[src/rtl/button_event_arbiter_pkg.sv]
// Shared types and constants for the button event arbiter.
package button_pkg;

   localparam int unsigned MAX_BTN = 16;
   localparam int unsigned CNT_W   = 8;

   typedef enum logic [2:0] {
      ARB_IDLE    = 3'b001,
      ARB_OFFER   = 3'b010,
      ARB_HOLDOFF = 3'b100
   } arb_state_t;

endpackage

[src/rtl/button_event_arbiter_rr_pick.sv]
// Round-robin picker: first set request at or above ptr, wrapping to 0.
module rr_pick
   import button_pkg::*;
#(
   parameter int unsigned NUM_BTN = 4,
   parameter int unsigned ID_W    = 2
)
(
   input  logic [NUM_BTN-1:0] req,
   input  logic [ID_W-1:0]    ptr,
   output logic               any,
   output logic [ID_W-1:0]    idx
);

   // Pick the requester with the smallest wrapped distance from ptr.
   always_comb begin
      int unsigned w_best;
      int unsigned w_dist;
      int unsigned w_ptr;
      any    = 1'b0;
      idx    = '0;
      w_best = NUM_BTN;
      w_dist = 0;
      w_ptr  = 32'(ptr);
      for (int unsigned i = 0; i < NUM_BTN; i++) begin
         if (req[i]) begin
            w_dist = (i >= w_ptr) ? (i - w_ptr) : (i + NUM_BTN - w_ptr);
            if (w_dist < w_best) begin
               w_best = w_dist;
               idx    = ID_W'(i);
               any    = 1'b1;
            end
         end
      end
   end

endmodule

[src/rtl/button_event_arbiter.sv]
// Latches button press pulses and serves them round-robin as ID events
// over valid/ready, with a hold-off gap and a sticky lost-press flag.
module button_event_arbiter
   import button_pkg::*;
#(
   parameter int unsigned NUM_BTN        = 4,
   parameter int unsigned ID_W           = 2,
   parameter int unsigned HOLDOFF_CYCLES = 3
)
(
   input  logic               clk,
   input  logic               rst,
   input  logic [NUM_BTN-1:0] pulse_in,
   output logic               evt_valid,
   output logic [ID_W-1:0]    evt_id,
   input  logic               evt_ready,
   output logic [NUM_BTN-1:0] pending,
   output logic               overflow,
   input  logic               ovf_clr
);

   arb_state_t         r_state;
   arb_state_t         w_state_nxt;
   logic [NUM_BTN-1:0] r_pending;
   logic [NUM_BTN-1:0] w_clr_mask;
   logic               r_overflow;
   logic               w_ovf_set;
   logic               r_evt_valid;
   logic               w_evt_valid_nxt;
   logic [ID_W-1:0]    r_evt_id;
   logic [ID_W-1:0]    w_evt_id_nxt;
   logic [ID_W-1:0]    r_rr_ptr;
   logic [ID_W-1:0]    w_rr_ptr_nxt;
   logic [ID_W-1:0]    w_ptr_inc;
   logic [ID_W-1:0]    w_pick_idx;
   logic               w_pick_any;
   logic               w_xfer;
   logic [CNT_W-1:0]   r_cnt;
   logic [CNT_W-1:0]   w_cnt_nxt;

   rr_pick #(
      .NUM_BTN (NUM_BTN),
      .ID_W    (ID_W)
   ) u_pick (
      .req (r_pending),
      .ptr (r_rr_ptr),
      .any (w_pick_any),
      .idx (w_pick_idx)
   );

   assign w_xfer    = r_evt_valid & evt_ready;
   assign w_ptr_inc = (r_evt_id == ID_W'(NUM_BTN - 1)) ? '0 : r_evt_id + ID_W'(1);

   // Bit being retired by this cycle's transfer, if any.
   always_comb begin
      w_clr_mask = '0;
      for (int unsigned i = 0; i < NUM_BTN; i++) begin
         w_clr_mask[i] = w_xfer && (r_evt_id == ID_W'(i));
      end
   end

   // A press is lost only if its bit stays pending through this edge.
   assign w_ovf_set = |(pulse_in & r_pending & ~w_clr_mask);

   // Pending requests and sticky overflow; new pulses win over clears.
   always_ff @(posedge clk) begin
      if (rst) begin
         r_pending  <= '0;
         r_overflow <= 1'b0;
      end else begin
         r_pending  <= (r_pending & ~w_clr_mask) | pulse_in;
         r_overflow <= w_ovf_set | (r_overflow & ~ovf_clr);
      end
   end

   // FSM state and registered offer/pointer/counter.
   always_ff @(posedge clk) begin
      if (rst) begin
         r_state     <= ARB_IDLE;
         r_evt_valid <= 1'b0;
         r_evt_id    <= '0;
         r_rr_ptr    <= '0;
         r_cnt       <= '0;
      end else begin
         r_state     <= w_state_nxt;
         r_evt_valid <= w_evt_valid_nxt;
         r_evt_id    <= w_evt_id_nxt;
         r_rr_ptr    <= w_rr_ptr_nxt;
         r_cnt       <= w_cnt_nxt;
      end
   end

   // Next-state decision.
   always_comb begin
      w_state_nxt = ARB_IDLE;
      case (r_state)
         ARB_IDLE:    w_state_nxt = w_pick_any ? ARB_OFFER : ARB_IDLE;
         ARB_OFFER: begin
            if (w_xfer) begin
               w_state_nxt = (HOLDOFF_CYCLES == 0) ? ARB_IDLE : ARB_HOLDOFF;
            end else begin
               w_state_nxt = ARB_OFFER;
            end
         end
         ARB_HOLDOFF: w_state_nxt = (r_cnt <= CNT_W'(1)) ? ARB_IDLE : ARB_HOLDOFF;
         default:     w_state_nxt = ARB_IDLE;
      endcase
   end

   // Next values of the registered outputs, pointer and hold-off counter.
   always_comb begin
      w_evt_valid_nxt = 1'b0;
      w_evt_id_nxt    = r_evt_id;
      w_rr_ptr_nxt    = r_rr_ptr;
      w_cnt_nxt       = r_cnt;
      case (r_state)
         ARB_IDLE: begin
            if (w_pick_any) begin
               w_evt_valid_nxt = 1'b1;
               w_evt_id_nxt    = w_pick_idx;
            end
         end
         ARB_OFFER: begin
            w_evt_valid_nxt = ~w_xfer;
            if (w_xfer) begin
               w_rr_ptr_nxt = w_ptr_inc;
               w_cnt_nxt    = CNT_W'(HOLDOFF_CYCLES);
            end
         end
         ARB_HOLDOFF: w_cnt_nxt = r_cnt - CNT_W'(1);
         default: ;
      endcase
   end

   assign evt_valid = r_evt_valid;
   assign evt_id    = r_evt_id;
   assign pending   = r_pending;
   assign overflow  = r_overflow;

endmodule

[config.mk]
export PLATFORM = ihp-sg13g2
export DESIGN_NAME = button_event_arbiter
export DESIGN_NICKNAME = d
export VERILOG_FILES = /design/src/rtl/button_event_arbiter_pkg.sv /design/src/rtl/button_event_arbiter_rr_pick.sv /design/src/rtl/button_event_arbiter.sv
export SDC_FILE = /design/constraint.sdc
export NUM_CORES = 1
export LEC_CHECK = 0
export BUFFER_PORTS_ARGS = -buffer_cell sg13g2_buf_2
export CORE_AREA = 20 20 83 86
export CTS_CLUSTER_DIAMETER = 40
export DETAILED_ROUTE_END_ITERATION = 6
export DIE_AREA = 0 0 103 106
export MAX_ROUTING_LAYER = Metal4
export PLACE_DENSITY = 0.74
export SLEW_MARGIN = 40
export SYNTH_ARGS = -nofsm -noshare
export SYNTH_HDL_FRONTEND = slang
export SYNTH_SLANG_ARGS = --single-unit
[constraint.sdc]
create_clock -name clk -period 1.25 [get_ports clk]
set_clock_uncertainty 0.15 [all_clocks]
set_input_delay 0.25 -clock clk [delete_from_list [all_inputs] [get_ports clk]]
set_output_delay 0.25 -clock clk [all_outputs]
set_load 0.005 [all_outputs]
==> impl_metrics.json, run 1 <==
{
  "slowest_delay_ns": 0.23,
  "required_ns": 1.18,
  "crit_path_cell_trace": "nor4_2 -> nand4_1 -> or2_1 -> a21oi_2",
  "setup_viol_count_final": 0,
  "drv_slew": 0,
  "die_x_um": 103,
  "maxCapViolations": 0,
  "ys_seq_area_share_pct": 50.9,
  "synth_warnings": 1,
  "clock_latency_ns": 0.20,
  "rsz0062_at_grt": "no",
  "dr_wl_metal3_mm": 1.48,
  "maxSlewHeadroom_pct": 91.9,
  "worst_pin_slew_ns": 0.203,
  "antenna_found_initial": 0,
  "syn_inst": 128,
  "numCtsBuffers": 5,
  "cts_tree": "done",
  "initial_utilization_pct": 53.6,
  "status": "completed",
  "power_density_nw_per_um2": 573,
  "hold_viol_final": 0,
  "synth_seq_cells": 21,
  "wl_metal4_um": 37,
  "gp_congestion": 0.621,
  "cts_sinks": 21,
  "cts_hold_buf": 0,
  "grt_max_degree": 9,
  "dpl.hpwl_mm": 2.62,
  "root_buffer": "buf_2",
  "dr.pass1.iters": 4,
  "min_period_over_period_pct": 92.9,
  "clk_pin_slew_ns": 0.07,
  "dieArea_um2": 10900,
  "setup_tns_ns": 0,
  "dieHeight_um": 106,
  "drt-initial-drc-count": 24,
  "fin_nets": 181,
  "cts_setup_buffers": 0,
  "syn_avg_cell_area_um2": 15.8,
  "max_freq_mhz": 861,
  "num_vias": 953,
  "hp-class": "in -> reg",
  "yosysTopAreaCell": "dfrbpq_1",
  "hold_slack_ns": 0.0667,
  "yosysUniqueCellTypes": 29,
  "tap_cells": 0,
  "grt_usage_pct": 6.39,
  "p_leak_nw": 95.3,
  "final_layout_size_suffix_gt1_share_pct": 13.8,
  "synth_top_cell_area_share_pct": 50.9,
  "clock_tree.buffer_depth": 2,
  "fp.coreArea_um2": 3770,
  "htreeDepth": 2,
  "ys_top_cells_by_area": "dfrbpq_1 (51%), a21oi_1 (9.9%), nand3_1 (4.9%)",
  "io_buffer_count": 15,
  "grt_pass1_wl_mm": 5.38,
  "syn_area_um2": 2020,
  "cp_slowest_cell": "dfrbpq_1",
  "avgViaCountPerCell": 5.48,
  "crit_path_start_kind": "register",
  "period_minus_slack_ns": 1.16,
  "rows": 16,
  "ctsResizeCount": 0,
  "crit_path_end_kind": "register",
  "pin_count": 16,
  "irDropWorstVdd_uv": 2820,
  "final_antenna_net_count": 0,
  "crit_fanout": 5,
  "routed_wl_mm": 3.30,
  "drv_fanout": 0,
  "area_delta_synth_final_pct": 17.8,
  "diodes": 0,
  "metal2_length_mm": 1.78,
  "grt_pass1_vias": 901,
  "cp.arrival_ns": 1.09,
  "route.detailed.drc": 0,
  "wire_per_inst_um": 19.0,
  "grt-ovfl-total": 0,
  "criticalPathCategory": "reg -> reg"
}
## routing by layer
| metal | vias up | track usage, % | part of all wire, % |
|---|---|---|---|
| Metal1 | 528 | - | - |
| Metal2 | 412 | 12.0 | 54 |
| Metal4 | 0 | 0 | 1.1 |
| Metal3 | 13 | 6.91 | 45 |
| Metal5 | - | - | 0 |
## synth_stat cells
library cell / instances
nand4_1: 3
a21oi_2: 1
buf_1: 1
or3_1: 1
nor2_2: 1
inv_1: 11
and2_1: 5
a21oi_1: 22
buf_2: 3
nand2_1: 3
xnor2_1: 1
nand3_1: 11
tiehi: 1
nor4_2: 1
nand2b_1: 1
a21o_1: 1
nor2b_2: 1
o21ai_1: 6
dfrbpq_1: 21
or4_1: 1
a221oi_1: 3
and3_1: 1
nor3_1: 2
or2_1: 3
nor2b_1: 5
mux2_1: 2
nand3b_1: 2
nor2_1: 13
a22oi_1: 1
## worst paths after layout
| kind | startpoint | end | slack, ns | cells after the start |
|---|---|---|---|---|
| setup / recovery | r_cnt[1]$_SDFFE_PP0P_ | r_cnt[6]$_SDFFE_PP0P_ | 0.09 | 4 |
| hold / removal | pulse_in[2] | pending[2]$_SDFF_PP0_ | 0.07 | 3 |
| setup reg to reg | r_cnt[1]$_SDFFE_PP0P_ | r_cnt[6]$_SDFFE_PP0P_ | 0.09 | 4 |
| hold reg to reg | r_cnt[6]$_SDFFE_PP0P_ | r_cnt[6]$_SDFFE_PP0P_ | 0.18 | 2 |
## state kept, by name, summed over array words and instances (netlist names)
register and flops:
r_cnt 8, evt_valid 1, overflow 1, evt_id 2, r_rr_ptr 2, pending 4
r_state 3
## power breakdown
part           internal, W  switching (W)  total, W
registers         0.000952      0.0000289  0.000981
clock network    0.0000871       0.000145  0.000232
logic            0.0000657      0.0000857  0.000151
total              0.00110       0.000260   0.00136
## final cells by class
cell class	instances	area, um2
tie cells	21	152
inverters	11	59.9
repair buffers	22	187
clock buffers	5	45.4
fillers	201	1390
flip-flops and latches	21	1030
multi-input cells	91	891
clock inverters	3	16.3
## worst max-delay path, delay by kind of cell, from the launching register on
| kind | cells | cell delay, ns |
|---|---|---|
| AOI/OAI and AO/OA | 1 | 0.07 |
| DFF | 1 | 0.23 |
| and+or+nand+nor | 3 | 0.61 |
## stage by stage
step	instance area, um2	instances	util [%]	power [W]	setup slack [ns]
finish	2380	174	63.1	0.00136	0.0887
floorplan	2170	148	-	0.00109	0.185
CTS	2380	174	63.1	0.00138	0.0965
global placement	2320	166	61.4	0.00114	0.0632
detailed placement	2320	166	61.4	0.00115	0.0609
global route	2380	174	63.1	0.00142	0.0314
## cells in the final DEF, fill, tap and decap left out, drive strengths merged
master  count
nor3        2
a21oi      23
nand3b      2
nor4        1
buf        27
a221oi      3
nor2b       6
nand2       3
tiehi      21
and3        1
a22oi       1
or4         1
o21ai       6
dfrbpq     21
or2         3
or3         1
nand3      11
mux2        2
xnor2       1
inv        14
nor2       14
and2        5
nand4       3
a21o        1
nand2b      1
## logic make-up (layout without fill, tap and decap cells)
| kind of cell | after synthesis | after routing | share of synthesized area [%] |
|---|---|---|---|
| simple gates | 54 | 54 | 25.0 |
| xor+xnor | 1 | 1 | 0.718 |
| flops | 21 | 21 | 50.9 |
| other cells | 1 | 21 | 0.359 |
| compound gates | 34 | 34 | 16.6 |
| buf+inv | 15 | 41 | 4.67 |
| mux | 2 | 2 | 1.80 |
(Power assumes the default switching activity.)
==> run 2: changes to the inputs <==
--- a/config.mk
+++ b/config.mk
@@ -7,6 +7,7 @@
 export LEC_CHECK = 0
 export BUFFER_PORTS_ARGS = -buffer_cell sg13g2_buf_2
 export CORE_AREA = 20 20 83 86
+export CTS_BUF_LIST = sg13g2_buf_16
 export CTS_CLUSTER_DIAMETER = 40
 export DETAILED_ROUTE_END_ITERATION = 6
 export DIE_AREA = 0 0 103 106
==> run 2 against run 1 <==
Largest power group unchanged. Total power grew 42%. Critical endpoint unchanged. First-iteration DRC count grew 29%. Combinational power about the same. Highest routed layer unchanged. Critical path type unchanged.
==> impl_metrics.json, run 2 (synthesis results as in run 1) <==
{
  "wl_metal4_um": 44,
  "fp.coreArea_um2": 3770,
  "drt-initial-drc-count": 31,
  "ctsResizeCount": 0,
  "post-place-ws_ns": 0.0609,
  "dr_wl_metal3_mm": 1.44,
  "rsz0062_at_grt": "no",
  "worst_pin_slew_ns": 0.203,
  "wire_per_inst_um": 18.6,
  "grt_usage_pct": 6.24,
  "final_antenna_net_count": 0,
  "p_switching_w": 0.000324,
  "drv_fanout": 0,
  "root_buffer": "buf_16",
  "layoutNonFillerInstCount": 174,
  "dr.pass1.iters": 4,
  "maxSlewHeadroom_pct": 91.9,
  "final_common_cell": "a21oi_1",
  "critPathBufInv": 0,
  "cp_slowest_cell": "nor4_2",
  "seqPwrFrac_pct": 51.1,
  "min_period_over_period_pct": 92.1,
  "p_leak_nw": 91.4,
  "tap_cells": 0,
  "route.detailed.drc": 0,
  "max_freq_mhz": 869,
  "dpl.hpwl_mm": 2.62,
  "initial_utilization_pct": 53.6,
  "grt_pass1_wl_mm": 5.32,
  "setup_tns_ns": 0,
  "switching_share_pct": 16.7,
  "top_layer_used": "Metal4",
  "seqCellArea_um2": 1030,
  "p_int_w": 0.00162,
  "regMostFlops": "r_cnt",
  "crit_path_start_kind": "register",
  "dieArea_um2": 10900,
  "maxCapViolations": 0,
  "grt_max_degree": 9,
  "multi_input_area_um2": 891,
  "cts_hold_buf": 0,
  "power_density_nw_per_um2": 758,
  "required_ns": 1.11,
  "htreeDepth": 2,
  "reg2reg_depth": 4,
  "cts_setup_buffers": 0,
  "num_vias": 937,
  "io_buffer_count": 15,
  "cts_tree": "done",
  "clock_latency_ns": 0.13,
  "placed_area_um2": 2320,
  "rows": 16,
  "crit_path_end_kind": "register",
  "dieHeight_um": 106,
  "avgViaCountPerCell": 5.39,
  "clk_pin_slew_ns": 0.02,
  "hold_viol_final": 0,
  "gp_congestion": 0.621,
  "routed_wl_mm": 3.24,
  "final_area_um2": 2560,
  "layout_setup_ws_ns": 0.0986,
  "crit_path_cell_trace": "nor4_2 -> nand4_1 -> or2_1 -> a21oi_2",
  "fillCellCount": 182,
  "drv_slew": 0,
  "criticalPathCategory": "reg -> reg",
  "period_minus_slack_ns": 1.15,
  "setup_viol_count_final": 0,
  "dp_cells": 166,
  "rr_endpoint": "r_cnt[6]$_SDFFE_PP0P_",
  "fin_nets": 181,
  "grt_pass1_vias": 903,
  "numCtsBuffers": 5,
  "crit_fanout": 5,
  "final_layout_size_suffix_gt1_share_pct": 13.8,
  "critPathTopFamily": "simple AND/OR/NAND/NOR gates",
  "status": "completed",
  "cp.arrival_ns": 1.01,
  "clock_tree.buffer_depth": 2,
  "clkPwrFrac_pct": 41.1,
  "cts_sinks": 21,
  "slowest_delay_ns": 0.23,
  "worstHoldPathCells": 3,
  "pin_count": 16,
  "die_x_um": 103,
  "r2r_setup_slack_ns": 0.1,
  "antenna_found_initial": 0,
  "combPwrFrac_pct": 7.8,
  "area_delta_synth_final_pct": 26.8,
  "hold_start": "pulse_in[2]",
  "min_to": "pending[2]$_SDFF_PP0_",
  "final_cell_mix": "a21oi_1 (22), dfrbpq_1 (21), tiehi (21), buf_2 (15), inv_1 (14)",
  "largest_register_ffs": 8,
  "hp-class": "in -> reg",
  "grt-ovfl-total": 0,
  "diodes": 0,
  "regToRegStartpoint": "r_cnt[1]$_SDFFE_PP0P_",
  "fin_util_pct": 67.9,
  "irDropWorstVdd_uv": 7050,
  "metal2_length_mm": 1.76
}
## run 2: changes by cell type in the layout (fill, tap and decap cells not counted)
| cell | delta |
|---|---|
| buf_16 | +5 |
| buf_2 | -5 |
## run 2: worst register-to-register path, stage delays in order (launching register included)
cell      delay [ns]
dfrbpq_1        0.21
nor4_2          0.23
nand4_1         0.22
or2_1           0.16
a21oi_2         0.07
## run 2: power by group through the flow
stage	Combinational, W	Sequential, W	Clock, W
finish	0.000151	0.000991	0.000798
detailed placement	0.000151	0.000998	0
global route	0.000171	0.000997	0.000831
floorplan	0.0000958	0.000994	0
global placement	0.000148	0.000996	0
CTS	0.000152	0.000992	0.000809
## run 2: layout make-up
cell class | instances | share of cell area (%)
Tie cell | 21 | 5.95
Timing Repair Buffer | 22 | 7.29
Clock buffer | 5 | 8.85
Inverter | 11 | 2.34
Multi-Input combinational cell | 91 | 34.8
Clock inverter | 3 | 0.637
Sequential cell | 21 | 40.2
## run 2: per-layer routing
| layer | GRT usage [%] | vias up |
|---|---|---|
| Metal3 | 6.85 | 10 |
| Metal1 | - | 530 |
| Metal5 | - | - |
| Metal2 | 11.6 | 397 |
| Metal4 | 0 | 0 |
## run 2: worst max path at each step
stage                                     endpoint  slack, ns             startpoint  depth (start not counted)
after floorplan           r_rr_ptr[0]$_SDFFE_PP0P_       0.19              evt_ready                          5
after global placement         overflow$_SDFF_PP0_       0.06              evt_ready                          5
after detailed placement  r_rr_ptr[1]$_SDFFE_PP0P_       0.06              evt_ready                          5
after CTS                    r_cnt[6]$_SDFFE_PP0P_       0.11  r_cnt[1]$_SDFFE_PP0P_                          4
after global routing         r_cnt[6]$_SDFFE_PP0P_       0.04  r_cnt[1]$_SDFFE_PP0P_                          4
final                        r_cnt[6]$_SDFFE_PP0P_        0.1  r_cnt[1]$_SDFFE_PP0P_                          4
## run 2: per-stage QoR
step	hold slack, ns	power, W
3_3_place_gp	0.155	0.00114
6_report	0.137	0.00194
4_1_cts	0.133	0.00195
2_1_floorplan	0.141	0.00109
3_5_place_dp	0.161	0.00115
5_1_grt	0.147	0.00200
==> run 3: changes to the inputs <==
--- a/config.mk
+++ b/config.mk
@@ -6,11 +6,11 @@
 export NUM_CORES = 1
 export LEC_CHECK = 0
 export BUFFER_PORTS_ARGS = -buffer_cell sg13g2_buf_2
-export CORE_AREA = 20 20 83 86
+export CORE_AREA = 22 22 85 88
 export CTS_BUF_LIST = sg13g2_buf_16
 export CTS_CLUSTER_DIAMETER = 40
 export DETAILED_ROUTE_END_ITERATION = 6
-export DIE_AREA = 0 0 103 106
+export DIE_AREA = 0 0 107 110
 export MAX_ROUTING_LAYER = Metal4
 export PLACE_DENSITY = 0.74
 export SLEW_MARGIN = 40
==> run 3 against run 2 <==
Routed wire length rose by 3.0%. Worst hold slack got worse by 0.0023 ns. Design area barely moved. First-iteration DRC count rose by 110%. Core utilization fell by 4.4 points. Register-to-register slack improved by 0.03 ns. Combinational power barely moved. Die area rose by 7.8%. Non-clock buffer count did not move.
==> impl_metrics.json, run 3 (synthesis results as in run 1) <==
{
  "status": "completed",
  "dieArea_um2": 11800,
  "final_cell_mix": "a21oi_1 (22), dfrbpq_1 (21), tiehi (21), buf_2 (16), inv_1 (14)",
  "startpoint": "r_cnt[1]$_SDFFE_PP0P_",
  "routed_wl_mm": 3.34,
  "cp.arrival_ns": 0.98,
  "regMostFlops": "r_cnt",
  "clock_tree.buffer_depth": 2,
  "grt_pass1_vias": 965,
  "dpl.hpwl_mm": 2.59,
  "clk_pin_slew_ns": 0.02,
  "grt_max_degree": 9,
  "total_power_w": 0.00194,
  "crit_path_start_kind": "register",
  "htreeDepth": 2,
  "setup_viol_count_final": 0,
  "power_density_nw_per_um2": 756,
  "cts_tree": "done",
  "root_buffer": "buf_16",
  "cts_setup_buffers": 0,
  "multi_input_area_um2": 891,
  "worst_pin_slew_ns": 0.207,
  "cts_sinks": 21,
  "crit_fanout": 4,
  "die_x_um": 107,
  "route.detailed.drc": 0,
  "fin_nets": 181,
  "irDropWorstVdd_uv": 6540,
  "num_vias": 980,
  "maxCapViolations": 0,
  "regToRegStartpoint": "r_cnt[1]$_SDFFE_PP0P_",
  "final_common_cell": "a21oi_1",
  "fin_util_pct": 63.4,
  "drt-initial-drc-count": 64,
  "rows": 17,
  "area_delta_synth_final_pct": 26.8,
  "min_period_over_period_pct": 89.8,
  "crit_path_cell_trace": "nor4_2 -> nand4_1 -> or2_1 -> a21oi_2",
  "final_layout_size_suffix_gt1_share_pct": 14.4,
  "grt_usage_pct": 6.01,
  "grt-ovfl-total": 0,
  "wire_per_inst_um": 19.2,
  "dr.pass1.iters": 4,
  "io_buffer_count": 15,
  "p_leak_nw": 107,
  "ctsResizeCount": 0,
  "grt_pass1_wl_mm": 5.49,
  "avgViaCountPerCell": 5.63,
  "cp_slowest_cell": "nor4_2",
  "criticalPathCategory": "reg -> reg",
  "fp.coreArea_um2": 4040,
  "initial_utilization_pct": 50.0,
  "antenna_found_initial": 0,
  "period_minus_slack_ns": 1.12,
  "largest_register_ffs": 8,
  "final_antenna_net_count": 0,
  "crit_path_end_kind": "register",
  "dieHeight_um": 110,
  "numCtsBuffers": 5,
  "drv_slew": 0,
  "clock_latency_ns": 0.13,
  "fillCellCount": 210,
  "drv_fanout": 0,
  "setup_tns_ns": 0,
  "tap_cells": 0,
  "seqCellArea_um2": 1030,
  "pin_count": 16,
  "maxSlewHeadroom_pct": 91.7,
  "hold_start": "pulse_in[2]",
  "hold_viol_final": 0,
  "rsz0062_at_grt": "no",
  "diodes": 0,
  "max_freq_mhz": 891,
  "slowest_delay_ns": 0.23,
  "gp_congestion": 0.553,
  "hp-class": "in -> reg",
  "required_ns": 1.11,
  "cts_hold_buf": 0
}
## run 3: worst paths after layout
check / end / slack (ns) / depth (start not counted)
hold reg to reg: r_cnt[6]$_SDFFE_PP0P_ / 0.16 / 2
setup / recovery: r_cnt[6]$_SDFFE_PP0P_ / 0.13 / 4
setup reg to reg: r_cnt[6]$_SDFFE_PP0P_ / 0.13 / 4
hold / removal: pending[2]$_SDFF_PP0_ / 0.13 / 3
## run 3: per-stage QoR
stage / std cells / setup WS (ns) / hold WS (ns) / area [um2]
5_1_grt: 174 / 0.0541 / 0.150 / 2560
6_report: 174 / 0.128 / 0.134 / 2560
4_1_cts: 174 / 0.136 / 0.128 / 2560
3_3_place_gp: 166 / 0.0915 / 0.155 / 2320
3_5_place_dp: 166 / 0.0592 / 0.157 / 2320
2_1_floorplan: 148 / 0.185 / 0.141 / 2170
## run 3: where the power goes
group,switching (W),internal [W]
logic,0.0000851,0.0000657
registers,0.0000287,0.000962
clock network,0.000208,0.000589
## run 3: final cells by class
class,count,share of cell area [%]
inverter,11,2.34
multi-input combinational,91,34.7
clock buffer,5,8.85
tie,21,5.94
clock inverter,3,0.637
timing repair buffer,22,7.36
sequential,21,40.1
## run 3: per-layer routing
| metal | vias up | global-route usage (%) | routed length (um) |
|---|---|---|---|
| Metal1 | 533 | - | - |
| Metal2 | 419 | 11.9 | 1890 |
| Metal3 | 28 | 5.96 | 1270 |
| Metal4 | 0 | 0.204 | 177 |
| Metal5 | - | - | 0 |
## run 3: worst max-delay path: cells and delay by family (launching register included)
family	cells	cell delay (ns)
flip-flops	1	0.19
AND/OR/NAND/NOR	3	0.60
AO/OA/AOI/OAI	1	0.07
